$ cat src/rtl/spi_display_rx_pkg.sv
// spi_display_rx_pkg: shared opcodes, parser state and addressing mode types.
package spi_display_rx_pkg;
  localparam logic [7:0] CMD_ADDR_MODE = 8'h20;
  localparam logic [7:0] CMD_COL_ADDR = 8'h21;
  localparam logic [7:0] CMD_PAGE_ADDR = 8'h22;
  localparam logic [7:0] CMD_DISP_OFF = 8'hAE;
  localparam logic [7:0] CMD_DISP_ON = 8'hAF;
  typedef enum logic [1:0] {IDLE, ARG1, ARG2, SKIP} state_e;
  typedef enum logic {HORIZ, VERT} addr_mode_e;
  // Commands whose single argument byte is consumed without effect.
  function automatic logic is_one_arg(input logic [7:0] b);
    return b inside {8'h81, 8'hA8, 8'hD3, 8'hD5, 8'hD9, 8'hDA, 8'hDB, 8'h8D};
  endfunction
endpackage

$ cat src/rtl/spi_rx_shift.sv
// spi_rx_shift: synchronises the SPI pins, detects sclk rises and assembles bytes.
// Ports: clk/rst_n system; spi_* raw pins; clr = synchronised panel reset;
// rx_byte/rx_dc/rx_valid = completed byte, valid for one cycle.
module spi_rx_shift import spi_display_rx_pkg::*; #(
  parameter int SYNC_STAGES = 2
) (
  input  logic       clk,
  input  logic       rst_n,
  input  logic       spi_rst,
  input  logic       spi_cs,
  input  logic       spi_dc,
  input  logic       spi_sclk,
  input  logic       spi_mosi,
  output logic       clr,
  output logic [7:0] rx_byte,
  output logic       rx_dc,
  output logic       rx_valid
);
  logic [SYNC_STAGES-1:0][4:0] sync_q, sync_d;
  logic [4:0] s;
  logic sclk_prev_q, sclk_prev_d, rise, take;
  logic [2:0] bit_cnt_q, bit_cnt_d;
  logic [6:0] shreg_q, shreg_d;
  assign s = sync_q[SYNC_STAGES-1];
  always_comb begin
    sync_d = {sync_q[SYNC_STAGES-2:0], {spi_rst, spi_cs, spi_dc, spi_sclk, spi_mosi}};
    clr = ~s[4];
    rise = s[1] & ~sclk_prev_q;
    // The 8th bit still completes if cs rises in the same cycle.
    take = rise & (~s[3] | (bit_cnt_q == 3'd7));
    sclk_prev_d = s[1];
    shreg_d = clr ? '0 : take ? {shreg_q[5:0], s[0]} : shreg_q;
    bit_cnt_d = (clr | (s[3] & ~take)) ? '0 : take ? bit_cnt_q + 3'd1 : bit_cnt_q;
    rx_byte = {shreg_q, s[0]};
    rx_dc = s[2];
    rx_valid = ~clr & take & (bit_cnt_q == 3'd7);
  end
  always_ff @(posedge clk or negedge rst_n)
    if (!rst_n) begin
      sync_q <= {SYNC_STAGES{5'b01000}};
      sclk_prev_q <= 1'b0;
      bit_cnt_q <= '0;
      shreg_q <= '0;
    end else begin
      sync_q <= sync_d;
      sclk_prev_q <= sclk_prev_d;
      bit_cnt_q <= bit_cnt_d;
      shreg_q <= shreg_d;
    end
endmodule

$ cat src/rtl/spi_display_rx.sv
// spi_display_rx: SSD1306-style SPI receiver producing framebuffer writes.
// Ports: clk/rst_n system; spi_* link from the video driver;
// fb_we/fb_col/fb_page/fb_data write port; display_on state; frame_done pulse.
module spi_display_rx import spi_display_rx_pkg::*; #(
  parameter int SYNC_STAGES = 2,
  parameter int COLS = 128,
  parameter int PAGES = 8,
  localparam int CW = $clog2(COLS),
  localparam int PW = $clog2(PAGES)
) (
  input  logic          clk,
  input  logic          rst_n,
  input  logic          spi_rst,
  input  logic          spi_cs,
  input  logic          spi_dc,
  input  logic          spi_sclk,
  input  logic          spi_mosi,
  output logic          fb_we,
  output logic [CW-1:0] fb_col,
  output logic [PW-1:0] fb_page,
  output logic [7:0]    fb_data,
  output logic          display_on,
  output logic          frame_done
);
  logic clr, rx_dc, rx_valid;
  logic [7:0] rx_byte;
  state_e state_q, state_d;
  addr_mode_e mode_q, mode_d;
  logic [7:0] cmd_q, cmd_d;
  logic [CW-1:0] col_q, col_d, col_start_q, col_start_d, col_end_q, col_end_d;
  logic [CW-1:0] fb_col_q, fb_col_d, col_inc, col_adv;
  logic [PW-1:0] page_q, page_d, page_start_q, page_start_d, page_end_q, page_end_d;
  logic [PW-1:0] fb_page_q, fb_page_d, page_inc, page_adv;
  logic [7:0] fb_data_q, fb_data_d;
  logic fb_we_q, fb_we_d, frame_done_q, frame_done_d, display_on_q, display_on_d;
  logic col_wrap, page_wrap;
  spi_rx_shift #(.SYNC_STAGES(SYNC_STAGES)) u_shift (
    .clk(clk), .rst_n(rst_n), .spi_rst(spi_rst), .spi_cs(spi_cs), .spi_dc(spi_dc),
    .spi_sclk(spi_sclk), .spi_mosi(spi_mosi), .clr(clr), .rx_byte(rx_byte),
    .rx_dc(rx_dc), .rx_valid(rx_valid)
  );
  always_comb begin
    // Counters run past the panel edge back to 0 so start > end windows wrap.
    col_inc = (col_q == CW'(COLS - 1)) ? '0 : col_q + 1'b1;
    page_inc = (page_q == PW'(PAGES - 1)) ? '0 : page_q + 1'b1;
    col_wrap = col_q == col_end_q;
    page_wrap = page_q == page_end_q;
    col_adv = col_wrap ? col_start_q : col_inc;
    page_adv = page_wrap ? page_start_q : page_inc;
    state_d = state_q;
    mode_d = mode_q;
    cmd_d = cmd_q;
    col_d = col_q;
    page_d = page_q;
    col_start_d = col_start_q;
    col_end_d = col_end_q;
    page_start_d = page_start_q;
    page_end_d = page_end_q;
    fb_we_d = 1'b0;
    fb_col_d = fb_col_q;
    fb_page_d = fb_page_q;
    fb_data_d = fb_data_q;
    frame_done_d = 1'b0;
    display_on_d = display_on_q;
    if (clr) begin
      state_d = IDLE;
      mode_d = HORIZ;
      cmd_d = '0;
      col_d = '0;
      page_d = '0;
      col_start_d = '0;
      col_end_d = CW'(COLS - 1);
      page_start_d = '0;
      page_end_d = PW'(PAGES - 1);
      fb_col_d = '0;
      fb_page_d = '0;
      fb_data_d = '0;
      display_on_d = 1'b0;
    end else if (rx_valid && rx_dc) begin
      fb_we_d = 1'b1;
      fb_col_d = col_q;
      fb_page_d = page_q;
      fb_data_d = rx_byte;
      frame_done_d = col_wrap & page_wrap;
      col_d = (mode_q == HORIZ || page_wrap) ? col_adv : col_q;
      page_d = (mode_q == VERT || col_wrap) ? page_adv : page_q;
    end else if (rx_valid) begin
      case (state_q)
        IDLE: begin
          cmd_d = rx_byte;
          if (rx_byte == CMD_COL_ADDR || rx_byte == CMD_PAGE_ADDR || rx_byte == CMD_ADDR_MODE)
            state_d = ARG1;
          else if (is_one_arg(rx_byte))
            state_d = SKIP;
          else if (rx_byte == CMD_DISP_ON)
            display_on_d = 1'b1;
          else if (rx_byte == CMD_DISP_OFF)
            display_on_d = 1'b0;
        end
        ARG1: begin
          state_d = cmd_q == CMD_ADDR_MODE ? IDLE : ARG2;
          if (cmd_q == CMD_COL_ADDR) begin
            col_start_d = rx_byte[CW-1:0];
            col_d = rx_byte[CW-1:0];
          end else if (cmd_q == CMD_PAGE_ADDR) begin
            page_start_d = rx_byte[PW-1:0];
            page_d = rx_byte[PW-1:0];
          end else if (rx_byte[1:0] == 2'b00)
            mode_d = HORIZ;
          else if (rx_byte[1:0] == 2'b01)
            mode_d = VERT;
        end
        ARG2: begin
          state_d = IDLE;
          col_end_d = cmd_q == CMD_COL_ADDR ? rx_byte[CW-1:0] : col_end_q;
          page_end_d = cmd_q == CMD_PAGE_ADDR ? rx_byte[PW-1:0] : page_end_q;
        end
        default: state_d = IDLE;
      endcase
    end
  end
  always_ff @(posedge clk or negedge rst_n)
    if (!rst_n) begin
      state_q <= IDLE;
      mode_q <= HORIZ;
      cmd_q <= '0;
      col_q <= '0;
      page_q <= '0;
      col_start_q <= '0;
      col_end_q <= CW'(COLS - 1);
      page_start_q <= '0;
      page_end_q <= PW'(PAGES - 1);
      fb_we_q <= 1'b0;
      fb_col_q <= '0;
      fb_page_q <= '0;
      fb_data_q <= '0;
      frame_done_q <= 1'b0;
      display_on_q <= 1'b0;
    end else begin
      state_q <= state_d;
      mode_q <= mode_d;
      cmd_q <= cmd_d;
      col_q <= col_d;
      page_q <= page_d;
      col_start_q <= col_start_d;
      col_end_q <= col_end_d;
      page_start_q <= page_start_d;
      page_end_q <= page_end_d;
      fb_we_q <= fb_we_d;
      fb_col_q <= fb_col_d;
      fb_page_q <= fb_page_d;
      fb_data_q <= fb_data_d;
      frame_done_q <= frame_done_d;
      display_on_q <= display_on_d;
    end
  assign fb_we = fb_we_q;
  assign fb_col = fb_col_q;
  assign fb_page = fb_page_q;
  assign fb_data = fb_data_q;
  assign frame_done = frame_done_q;
  assign display_on = display_on_q;
endmodule

$ cat config.mk
export PLATFORM = asap7
export DESIGN_NAME = spi_display_rx
export DESIGN_NICKNAME = d
export VERILOG_FILES = /design/src/rtl/spi_display_rx_pkg.sv /design/src/rtl/spi_rx_shift.sv /design/src/rtl/spi_display_rx.sv
export SDC_FILE = /design/constraint.sdc
export NUM_CORES = 1
export LEC_CHECK = 0
export BUFFER_PORTS_ARGS = -buffer_cell BUFx4_ASAP7_75t_R
export CAP_MARGIN = 20
export CORE_ASPECT_RATIO = 1.25
export CORE_MARGIN = 0.75
export CORE_UTILIZATION = 61
export CORNER = TC
export CTS_BUF_LIST = BUFx16f_ASAP7_75t_R
export CTS_CLUSTER_SIZE = 20
export DETAILED_ROUTE_END_ITERATION = 7
export PLACE_DENSITY = 0.82
export REMOVE_ABC_BUFFERS = 1
export SYNTH_ARGS = -nofsm -noshare
export SYNTH_HDL_FRONTEND = slang
export SYNTH_SLANG_ARGS = --single-unit
$ cat constraint.sdc
# times in ps, capacitances in fF
create_clock -name clk -period 400 [get_ports clk]
set_clock_uncertainty 15 [all_clocks]
set_input_delay 80 -clock clk [delete_from_list [all_inputs] [get_ports clk]]
set_output_delay 80 -clock clk [all_outputs]
set_load 2 [all_outputs]
; Word level (Yosys, flattened, before mapping)
; Cells that the tools add are included.
[totals]
regBits = 83
latchBits = 0
mem_bits_rw = 0
mem_bits_ro = 0
output_inout_bits = 21
word_cells = 172
mem_count = 0
[op_classes]
addsub = 3
multipliers = 0
n_div = 0
order_cmp = 0
eq_ne = 47
shift = 0
mux = 70
bitwise_logic = 13
reduce_logical = 19
[op_table]
columns = cell, n
row1 = 7-bit 2-to-1 mux, 18
row2 = "8-bit equality test, second input constant", 10
row3 = 3-bit 2-to-1 mux, 19
row4 = "8-bit by 6-bit equality test with 1-bit output, second input constant", 6
row5 = 8-bit 2-to-1 mux, 6
row6 = "3-bit != test, second input constant", 9
row7 = "2-bit != test, second input constant", 13
row8 = 1-bit 2-to-1 mux, 20
row9 = 4-bit AND reduction, 4
row10 = 2-bit 2-to-1 mux, 6
row11 = 6-bit AND reduction, 2
row12 = 5-bit AND reduction, 2
row13 = 8-bit nonzero test, 1
row14 = "7-bit by 1-bit adder with 7-bit output, second input constant", 1
row15 = 7-bit equality test, 1
row16 = "7-bit equality test, second input constant", 1
row17 = "3-bit by 1-bit adder with 3-bit output, second input constant", 2
row18 = 1-bit bitwise AND, 6
row19 = "3-bit equality test, second input constant", 2
row20 = 3-bit AND reduction, 2
row21 = 1-bit NOT, 5
row22 = "2-bit by 1-bit equality test with 1-bit output, second input constant", 2
row23 = 2-bit zero test, 2
row24 = 1-bit logical OR, 4
row25 = 7 further kinds, 8

; Logic depth before layout (Yosys ltp)
; Gate-level depths: netlist of run 1.
[depth]
word_depth = 9
ltp_mapped = 8

; By module
; Synthesis of run 1 repeated with hierarchy kept, for this count alone.
[hier_totals]
cells_unflattened = 444
area_unflattened_um2 = 64.254
[by_module_without_submodules]
columns = module, instances, cells_per_inst, area_each_um2, seq_area_each_um2
row1 = spi_display_rx, 1, 374, 52.415, 23.503
row2 = spi_rx_shift, 1, 70, 11.839, 7.961

; Worst setup path before layout of run 1
; OpenSTA, ideal clock, no wires.
[synth_timing]
path_type = register -> register
start = register u_shift.sync_q (netlist bit u_shift.s[4])
end = register fb_page_q[2], in the netlist fb_page[2]
setup_ps = 28.4
arrival_ps = 278.8
required_ps = 356.6
slack_ps = 77.8
path_stages_with_launch = 9
n_path_buf = 5
synth_period_minus_slack_ps = 322.2
cell_sequence = DFFASRHQNx1 -> BUFx6f -> OR2x2 -> OR5x1 -> BUFx6f -> BUFx3 -> BUFx3 -> BUFx3 -> OAI21x1
[synth_between]
elab_chain_len = 4
elab_cells_between_ends = 5
classes_between = eq/ne: 1 / mux: 1 / bitwise: 2 / reduce/logical: 1
[synth_rtl]
columns = element, line_no
row1 = "start, declared", spi_rx_shift.sv:19  ; logic [SYNC_STAGES-1:0][4:0] sync_q, sync_d;
row2 = "start signal, assigned", spi_rx_shift.sv:40  ; sync_q <= {SYNC_STAGES{5'b01000}};
row3 = "start signal, assigned", spi_rx_shift.sv:45  ; sync_q <= sync_d;
row4 = 1-bit bitwise AND (2 in series), spi_rx_shift.sv:36  ; rx_valid = ~clr & take & (bit_cnt_q == 3'd7);
row5 = 1-bit logical AND, spi_display_rx.sv:79  ; end else if (rx_valid && rx_dc) begin
row6 = 2-bit != test (no source line), --
row7 = "end signal, assigned", spi_display_rx.sv:151  ; fb_page_q <= fb_page_d;
row8 = "end, declared", spi_display_rx.sv:33  ; logic [PW-1:0] fb_page_q, fb_page_d, page_inc, page_adv;
; Several ways; a longest one is shown, not always the timed one.
; A chain may end at the register's enable or synchronous reset.

; Worst setup path after layout of run 1
[layout_timing]
start = register u_shift.bit_cnt_q[0]
end = register page_q[1]
[layout_between]
elab_chain_len = 8
elab_cells_between_ends = 14
classes_between = eq/ne: 6 / mux: 2 / bitwise: 4 / reduce/logical: 2
[layout_rtl]
columns = element, line_no
row1 = "start, declared", spi_rx_shift.sv:22  ; logic [2:0] bit_cnt_q, bit_cnt_d;
row2 = "start signal, assigned", spi_rx_shift.sv:47  ; bit_cnt_q <= bit_cnt_d;
row3 = 3-bit equality test (*), "spi_rx_shift.sv:30, spi_rx_shift.sv:36"
row4 = 1-bit bitwise OR, spi_rx_shift.sv:30  ; take = rise & (~s[3] | (bit_cnt_q == 3'd7));
row5 = 1-bit bitwise AND, spi_rx_shift.sv:30
row6 = 1-bit bitwise AND, spi_rx_shift.sv:36
row7 = 1-bit bitwise AND (*), spi_rx_shift.sv:36
row8 = 1-bit logical AND, spi_display_rx.sv:79
row9 = 3-bit != test (no source line) / 3-bit 2-to-1 mux (equally long branches), --
row10 = 5-bit AND reduction (no source line) / 3-bit 2-to-1 mux (equally long branches), --
row11 = "end signal, assigned", spi_display_rx.sv:144  ; page_q <= page_d;
row12 = "end, declared", spi_display_rx.sv:32  ; logic [PW-1:0] page_q, page_d, page_start_q, page_start_d, page_end_q, page_end_d;
; Mark *: on every way between the ends. The rest lies on a longest branch, timed or not.

==> results of run 1 <==
==> state kept, by name (all words and copies together), names as in the netlist, 2 cells and up <==
name,count
page_end_q,3
fb_col,7
col_q,7
page_start_q,3
fb_page,3
fb_data,8
page_q,3
u_shift.sync_d,5
u_shift.shreg_q,7
u_shift.s,5
state_q,2
col_end_q,7
u_shift.bit_cnt_q,3
cmd_q,8
col_start_q,7
==> how the worst min path moves through the flow <==
stage	end	depth (start not counted)
6_report	u_shift.sync_d[9]	1
5_1_grt	u_shift.sync_d[5]	1
4_1_cts	u_shift.sync_d[7]	1
3_5_place_dp	u_shift.s[1]	1
3_3_place_gp	u_shift.s[2]	1
2_1_floorplan	u_shift.s[0]	1
==> cell families after synthesis <==
| logic type | count (synthesis) |
|---|---|
| AOI/OAI and AO/OA | 111 |
| xor gates and xnor gates | 22 |
| buffers and inverters | 91 |
| DFF | 83 |
| other | 1 |
| and+or+nand+nor | 152 |
==> power groups by stage <==
stage / Combinational [uW] / Sequential, uW / Clock, uW
floorplan: 30.0 / 181 / 0
global placement: 42.5 / 180 / 0
detailed placement: 43.2 / 180 / 0
CTS: 43.4 / 177 / 261
global route: 46.4 / 178 / 269
finish: 44.2 / 177 / 259
==> routing by layer <==
metal  GRT usage  vias up  part of all wire
M7             0        -                 0
M6             0        0                 0
M5        0.0302        0             0.022
M4        0.0247       36             0.093
M3         0.245      315              0.56
M2         0.224     2581              0.32
M1             -     1694                 -
==> critical path, stage by stage, from the launching register on <==
cell         delay [ps]
DFFASRHQNx1          75
OR2x2                34
OR5x1                61
BUFx3                52
OR3x1                51
AND3x1               23
OA33x2               36
==> stage by stage <==
stage	power [uW]	setup TNS, ps	util
floorplan	211	-8822	-
CTS	481	0	0.718
finish	481	0	0.718
global route	493	0	0.718
global placement	223	0	0.687
detailed placement	223	0	0.687
==> layout by cell type, fill, tap and decap left out, types with 18 or more instances in the layout <==
| cell | n |
|---|---|
| AO21x1 | 22 |
| BUFx4 | 27 |
| OA211x2 | 20 |
| AOI21x1 | 18 |
| OR3x1 | 34 |
| INVx1 | 60 |
| TIEHIx1 | 83 |
| AND3x1 | 23 |
| DFFASRHQNx1 | 83 |
| OAI21x1 | 24 |
| NAND2x1 | 23 |
==> layout make-up <==
type                    count  area share
tie cells                  83      0.0466
flip-flops and latches     83       0.404
repair buffers             37      0.0481
inverters                  60      0.0339
clock inverters             7     0.00543
well taps                  86      0.0322
clock buffers               9      0.0371
multi-input cells         285       0.393
==> flow_metrics.env, run 1 <==
export IMPL_status="complete, no violations"
export IMPL_holdWs_ps=25.9
export IMPL_required_ps=424
export IMPL_fp_dieArea_um2=144
export IMPL_fp_coreArea_um2=108
export IMPL_first_pass_iters=4
export IMPL_slew_headroom=0.398
export IMPL_cts_resized=0
export IMPL_initial_core_util=0.619
export IMPL_grt_max_degree=66
export IMPL_wl_per_cell_um=1.92
export IMPL_m4_length_um=116
export IMPL_powerDensity_nw_per_um2=6180
export IMPL_ys_warn_count=1
export IMPL_synth_top_area_frac=0.469
export IMPL_row_count=43
export IMPL_wl_m3_um=699
export IMPL_layout_min_cycle_time_ps=359
export IMPL_syn2layout_area_growth_pct=15.9
export IMPL_crit_start="u_shift.bit_cnt_q[0]"
export IMPL_p_leak_uw=0.0594
export IMPL_yosysTopAreaCell="DFFASRHQNx1"
export IMPL_route_detailed_drc=0
export IMPL_insertion_delay_ps=48
export IMPL_synth_comb_area_leader="simple AND/OR/NAND/NOR gates"
export IMPL_clkPwrFrac=0.539
export IMPL_synth_commonest_cells="83 x DFFASRHQNx1, 59 x INVx1, 34 x OR3x1"
export IMPL_regArea_um2=31.5
export IMPL_cts_tree="done"
export IMPL_cts_root_buf="BUFx16f"
export IMPL_r2r_slack_ps=41
export IMPL_startpoint_type="flip-flop"
export IMPL_dp_hpwl_um=904
export IMPL_ant_nets=0
export IMPL_r2r_start="u_shift.bit_cnt_q[0]"
export IMPL_numCtsBuffers=9
export IMPL_postCtsSetupBuffers=0
export IMPL_fin_area_um2=77.9
export IMPL_cts_sinks=83
export IMPL_routed_via_density=7.12
export IMPL_drt_m2_wl_um=406
export IMPL_fill_cells=553
export IMPL_antenna_cells=0
export IMPL_final_cell_count_no_fill=650
export IMPL_p_sw_uw=138
export IMPL_async_flop_share=1.00
export IMPL_seqPwrFrac=0.369
export IMPL_hold_buffers=0
export IMPL_drive_above_1_share=0.232
export IMPL_peakVddDrop_mv=3.21
export IMPL_syn_instance_count=460
export IMPL_synthSimpleGateAreaFrac=0.212
export IMPL_arrival_ps=383
export IMPL_grt_pass1_vias=4206
export IMPL_drt_iter0_drc=150
export IMPL_grt_pass1_wl_mm=2.03
export IMPL_synth_xor_area_frac=0.0525
export IMPL_setup_viol=0
export IMPL_synth_seq_cells=83
export IMPL_critPathCaptureType="flip-flop"
export IMPL_ff2ff_path_depth=6
export IMPL_setup_ws_ps=41.4
export IMPL_place_ws_ps=46.4
export IMPL_io_pin_count=28
export IMPL_fmax_mhz=2790
export IMPL_grtUsageTotal=0.108
export IMPL_synth_top_flop_cell="DFFASRHQNx1"
export IMPL_overflow=0
export IMPL_swShare=0.286
export IMPL_internal_power_uw=343
export IMPL_wirelength_mm=1.25
export IMPL_synth_area_leaders="DFFASRHQNx1 47%, OR3x1 4.4%, OAI21x1 4.2%"
export IMPL_worst_pin_slew_ps=193
export IMPL_rsz0062_at_grt="false"
export IMPL_syn_area_um2=67.2
export IMPL_place_area_um2=74.5
export IMPL_fp_dieH_um=13.2
export IMPL_vias=4626
export IMPL_ys_types=35
export IMPL_crit_path_end="page_q[1]"
export IMPL_avgSynthCellArea_um2=0.146
export IMPL_final_hold_viol_count=0
export IMPL_gp_congestion=0.567
export IMPL_dp_cells=634
export IMPL_die_x_um=10.9
export IMPL_clockBufferDepth=2
export IMPL_crit_fanout=27
export IMPL_multi_input_area_um2=30.6
export IMPL_p_comb_frac=0.092
export IMPL_synth_adder_area_share=0
export IMPL_drv_cap=0
export IMPL_nNetsFinal=566
export IMPL_cts_max_level=3
export IMPL_crit_type="reg2reg"
export IMPL_clk_pin_slew_ps=11
export IMPL_fin_crit_sh=0.897
export IMPL_synth_compound_area_frac=0.190
export IMPL_worstHoldStart="spi_rst"
export IMPL_slew_violations=0
export IMPL_timing_rr_end="page_q[1]"
export IMPL_synth_most_common_cell="DFFASRHQNx1"
export IMPL_portBuffers=27
export IMPL_yosysSeqAreaShare=0.469
export IMPL_hold_path_class="in2reg"
No activity file was read; power rests on OpenSTA's default activity.
==> inputs of run 2 (changes only) <==
- BUFFER_PORTS_ARGS: -buffer_cell BUFx4_ASAP7_75t_R -> -buffer_cell BUFx2_ASAP7_75t_R
==> flow_metrics.env, run 2 (same netlist as run 1, synthesis figures left out) <==
export IMPL_cts_max_level=3
export IMPL_crit_type="reg2reg"
export IMPL_crit_path_top_delay_cell="DFFASRHQNx1"
export IMPL_startpoint_type="flip-flop"
export IMPL_cts_sinks=83
export IMPL_wirelength_mm=1.23
export IMPL_setup_ws_ps=39.7
export IMPL_row_count=43
export IMPL_clkPwrFrac=0.547
export IMPL_r2r_start="u_shift.bit_cnt_q[0]"
export IMPL_slew_violations=0
export IMPL_hold_buffers=0
export IMPL_worst_path_largest_cell_delay_ps=74
export IMPL_wl_per_cell_um=1.88
export IMPL_fp_dieArea_um2=144
export IMPL_numCtsBuffers=9
export IMPL_setup_viol=0
export IMPL_powerDensity_nw_per_um2=6310
export IMPL_place_ws_ps=44.0
export IMPL_routed_via_density=7.02
export IMPL_fin_crit_sh=0.901
export IMPL_utilization=0.713
export IMPL_die_x_um=10.9
export IMPL_crit_start="u_shift.bit_cnt_q[0]"
export IMPL_portBuffers=27
export IMPL_syn2layout_area_growth_pct=15.2
export IMPL_seqPwrFrac=0.364
export IMPL_gp_congestion=0.548
export IMPL_arrival_ps=385
export IMPL_dp_hpwl_um=890
export IMPL_peakVddDrop_mv=3.61
export IMPL_fp_coreArea_um2=108
export IMPL_fmax_mhz=2780
export IMPL_io_pin_count=28
export IMPL_final_hold_viol_count=0
export IMPL_setup_tns_ps=0
export IMPL_grtUsageTotal=0.109
export IMPL_grt_max_degree=50
export IMPL_cts_resized=0
export IMPL_status="complete, no violations"
export IMPL_fp_dieH_um=13.2
export IMPL_worst_pin_slew_ps=175
export IMPL_dp_cells=636
export IMPL_drt_iter0_drc=93
export IMPL_p_comb_frac=0.089
export IMPL_internal_power_uw=346
export IMPL_worstHoldStart="spi_mosi"
export IMPL_nNetsFinal=568
export IMPL_critPathCaptureType="flip-flop"
export IMPL_grt_pass1_wl_mm=2.05
export IMPL_initial_core_util=0.619
export IMPL_drv_cap=0
export IMPL_route_detailed_drc=0
export IMPL_postCtsSetupBuffers=0
export IMPL_fill_cells=524
export IMPL_mostFrequentLayoutCells="83 x DFFASRHQNx1, 83 x TIEHIx1, 59 x INVx1"
export IMPL_clk_pin_slew_ps=12
export IMPL_required_ps=425
export IMPL_hold_path_class="in2reg"
export IMPL_p_sw_uw=142
export IMPL_path_cells="OR2x2 > OR5x1 > BUFx3 > OR3x1 > AND3x1 > OA33x2"
export IMPL_clockBufferDepth=2
export IMPL_final_cell_count_no_fill=652
export IMPL_layout_min_cycle_time_ps=360
export IMPL_ant_nets=0
export IMPL_slew_headroom=0.454
export IMPL_p_leak_uw=0.0574
export IMPL_cts_tree="done"
export IMPL_antenna_cells=0
export IMPL_first_pass_iters=5
export IMPL_overflow=0
export IMPL_insertion_delay_ps=48
export IMPL_rsz0062_at_grt="false"
export IMPL_crit_fanout=27
export IMPL_vias=4580
export IMPL_drive_above_1_share=0.237
export IMPL_cts_root_buf="BUFx16f"
export IMPL_swShare=0.291
export IMPL_grt_pass1_vias=4220
run 2: changes by cell type in the layout (fill, tap and decap cells not counted), sizes merged:
cell | previous run | this run
BUF | 46 | 48
run 2: metrics by stage:
step	hold WS [ps]	instance area, um2	power, uW
after floorplan	31.6	68.3	211
after global placement	31.9	73.9	222
after detailed placement	32.2	73.9	223
after CTS	18.0	77.3	488
after global routing	16.4	77.3	501
final	18.2	77.3	488
run 2: path summary, 6_finish.rpt:
check,endpoint,slack (ps),cells after the start
worst max-delay path,page_q[1],40,6
worst min-delay path,u_shift.sync_d[5],18,1
worst max register to register,page_q[1],40,6
worst min register to register,u_shift.s[3],32,1
max in group asynchronous,page_q[1],233,2
min in group asynchronous,fb_data[0],44,1
run 2: final cells by class:
cell class | count | area (um2) | share of cell area
sequential | 83 | 31.5 | 0.407
clock inverter | 7 | 0.554 | 0.00716
tie | 83 | 3.63 | 0.0469
multi-input combinational | 285 | 30.6 | 0.395
tap | 86 | 2.51 | 0.0324
inverter | 60 | 2.64 | 0.0341
clock buffer | 9 | 2.89 | 0.0373
timing repair buffer | 39 | 3.09 | 0.0400
run 2: worst max-delay path: cells and delay by family, from the launching register on:
family | cells | cell delay (ps)
buf+inv | 1 | 52
simple gates | 4 | 172
flops | 1 | 74
compound gates | 1 | 36
run 2: layer usage:
metal | vias to the layer above | GRT usage | share of wire | routed length, um
M6 | 0 | 0 | 0 | 0
M3 | 312 | 0.244 | 0.56 | 687
M4 | 18 | 0.0242 | 0.086 | 105
M7 | - | 0 | 0 | 0
M5 | 0 | 0.0262 | 0.017 | 21
M1 | 1698 | - | - | -
M2 | 2552 | 0.235 | 0.34 | 412
run 2: power by group through the flow:
stage	clock network, uW	registers, uW	logic, uW
2_1_floorplan	0	181	30.0
3_3_place_gp	0	180	42.0
3_5_place_dp	0	180	42.7
4_1_cts	268	177	42.8
5_1_grt	277	178	46.0
6_report	267	177	43.3
==> inputs of run 3 (changes only) <==
- CORE_ASPECT_RATIO: 1.25 -> unset
- REMOVE_ABC_BUFFERS: 1 -> unset
==> flow_metrics.env, run 3 (same netlist as run 1, synthesis figures left out) <==
export IMPL_first_pass_iters=4
export IMPL_ff2ff_path_depth=6
export IMPL_r2r_slack_ps=27
export IMPL_gp_congestion=0.538
export IMPL_drt_iter0_drc=171
export IMPL_p_sw_uw=133
export IMPL_layout_min_cycle_time_ps=373
export IMPL_powerDensity_nw_per_um2=6190
export IMPL_routed_via_density=7.16
export IMPL_grt_max_degree=50
export IMPL_wl_m3_um=656
export IMPL_syn2layout_area_growth_pct=14.2
export IMPL_fp_dieH_um=12.0
export IMPL_mostFrequentLayoutCells="83 x DFFASRHQNx1, 83 x TIEHIx1, 61 x INVx1"
export IMPL_cts_sinks=83
export IMPL_regArea_um2=31.5
export IMPL_wirelength_mm=1.22
export IMPL_highest_layer="M5"
export IMPL_setup_viol=0
export IMPL_holdWs_ps=19.1
export IMPL_io_pin_count=28
export IMPL_clk_pin_slew_ps=11
export IMPL_wl_per_cell_um=1.91
export IMPL_clockBufferDepth=2
export IMPL_seqPwrFrac=0.374
export IMPL_grt_pass1_vias=4196
export IMPL_setup_ws_ps=26.6
export IMPL_portBuffers=27
export IMPL_crit_type="reg2reg"
export IMPL_overflow=0
export IMPL_place_ws_ps=37.7
export IMPL_grt_pass1_wl_mm=2.02
export IMPL_ant_nets=0
export IMPL_drv_cap=0
export IMPL_arrival_ps=397
export IMPL_nNetsFinal=567
export IMPL_dp_cells=625
export IMPL_utilization=0.713
export IMPL_setup_tns_ps=0
export IMPL_required_ps=424
export IMPL_critPathCaptureType="flip-flop"
export IMPL_hold_path_class="in2reg"
export IMPL_fp_dieArea_um2=144
export IMPL_hold_buffers=0
export IMPL_status="complete, no violations"
export IMPL_route_detailed_drc=0
export IMPL_cts_max_level=3
export IMPL_hold_depth=1
export IMPL_vias=4580
export IMPL_antenna_cells=0
export IMPL_slew_headroom=0.479
export IMPL_grtUsageTotal=0.107
export IMPL_fin_crit_sh=0.934
export IMPL_drive_above_1_share=0.230
export IMPL_row_count=38
export IMPL_postCtsSetupBuffers=0
export IMPL_dp_hpwl_um=885
export IMPL_p_leak_uw=0.0569
export IMPL_die_x_um=12.0
export IMPL_final_hold_viol_count=0
export IMPL_internal_power_uw=342
export IMPL_fp_coreArea_um2=107
export IMPL_drt_m2_wl_um=423
export IMPL_cts_resized=0
export IMPL_peakVddDrop_mv=3.14
export IMPL_r2r_start="u_shift.bit_cnt_q[0]"
export IMPL_initial_core_util=0.625
export IMPL_cts_root_buf="BUFx16f"
export IMPL_multi_input_area_um2=30.6
export IMPL_timing_rr_end="page_q[1]"
export IMPL_crit_fanout=22
export IMPL_rsz0062_at_grt="false"
export IMPL_slew_violations=0
export IMPL_m4_length_um=121
export IMPL_insertion_delay_ps=48
export IMPL_numCtsBuffers=9
export IMPL_cts_tree="done"
export IMPL_p_comb_frac=0.090
export IMPL_worst_pin_slew_ps=167
export IMPL_fmax_mhz=2680
export IMPL_crit_path_end="page_q[1]"
export IMPL_clkPwrFrac=0.536
export IMPL_startpoint_type="flip-flop"
export IMPL_crit_start="u_shift.bit_cnt_q[0]"
export IMPL_final_cell_count_no_fill=640
export IMPL_fill_cells=545
export IMPL_swShare=0.280
[run 3: changes by cell type in the layout (fill, tap and decap cells not counted)]
cell,previous run,this run
BUFx6f,1,0
INVx1,59,61
INVx5,3,0
[run 3: worst min-delay path by stage]
| stage | start | end | slack, ps |
|---|---|---|---|
| 2_1_floorplan | u_shift.sync_d[5] | u_shift.s[0] | 32 |
| 3_3_place_gp | u_shift.sync_d[6] | u_shift.s[1] | 33 |
| 3_5_place_dp | u_shift.sync_d[6] | u_shift.s[1] | 33 |
| 4_1_cts | spi_dc | u_shift.sync_d[7] | 19 |
| 5_1_grt | spi_dc | u_shift.sync_d[7] | 18 |
| 6_report | spi_mosi | u_shift.sync_d[5] | 19 |
[run 3: metal layers]
metal / GRT usage / vias up
M7: 0 / -
M6: 0 / 0
M5: 0.0270 / 0
M4: 0.0250 / 24
M3: 0.228 / 299
M2: 0.244 / 2562
M1: - / 1695
[run 3: area by class of cell]
| type | instances | area share |
|---|---|---|
| clock buffer | 9 | 0.0376 |
| clock inverter | 6 | 0.00437 |
| tap | 76 | 0.0289 |
| multi-input combinational | 285 | 0.399 |
| timing repair buffer | 38 | 0.0384 |
| sequential | 83 | 0.410 |
| inverter | 60 | 0.0344 |
| tie | 83 | 0.0473 |
[run 3: per-stage QoR]
| step | total power [uW] | instance area, um2 |
|---|---|---|
| after global routing | 488 | 76.7 |
| after CTS | 475 | 76.7 |
| after global placement | 222 | 73.5 |
| after floorplan | 214 | 70.7 |
| after detailed placement | 223 | 73.5 |
| final | 475 | 76.7 |
[run 3: power groups by stage]
| stage | Combinational [uW] | Sequential, uW | Clock (uW) |
|---|---|---|---|
| 2_1_floorplan | 37.3 | 177 | 0 |
| 3_3_place_gp | 41.5 | 180 | 0 |
| 3_5_place_dp | 42.0 | 181 | 0 |
| 4_1_cts | 42.2 | 178 | 255 |
| 5_1_grt | 45.4 | 178 | 264 |
| 6_report | 42.7 | 178 | 254 |
[run 3: critical path, cell delays in order (launching register included)]
cell and delay, ps:
DFFASRHQNx1 76, OR2x2 35, OR5x1 78, BUFx3 57, OA21x2 44, AND3x1 21
OA33x2 36
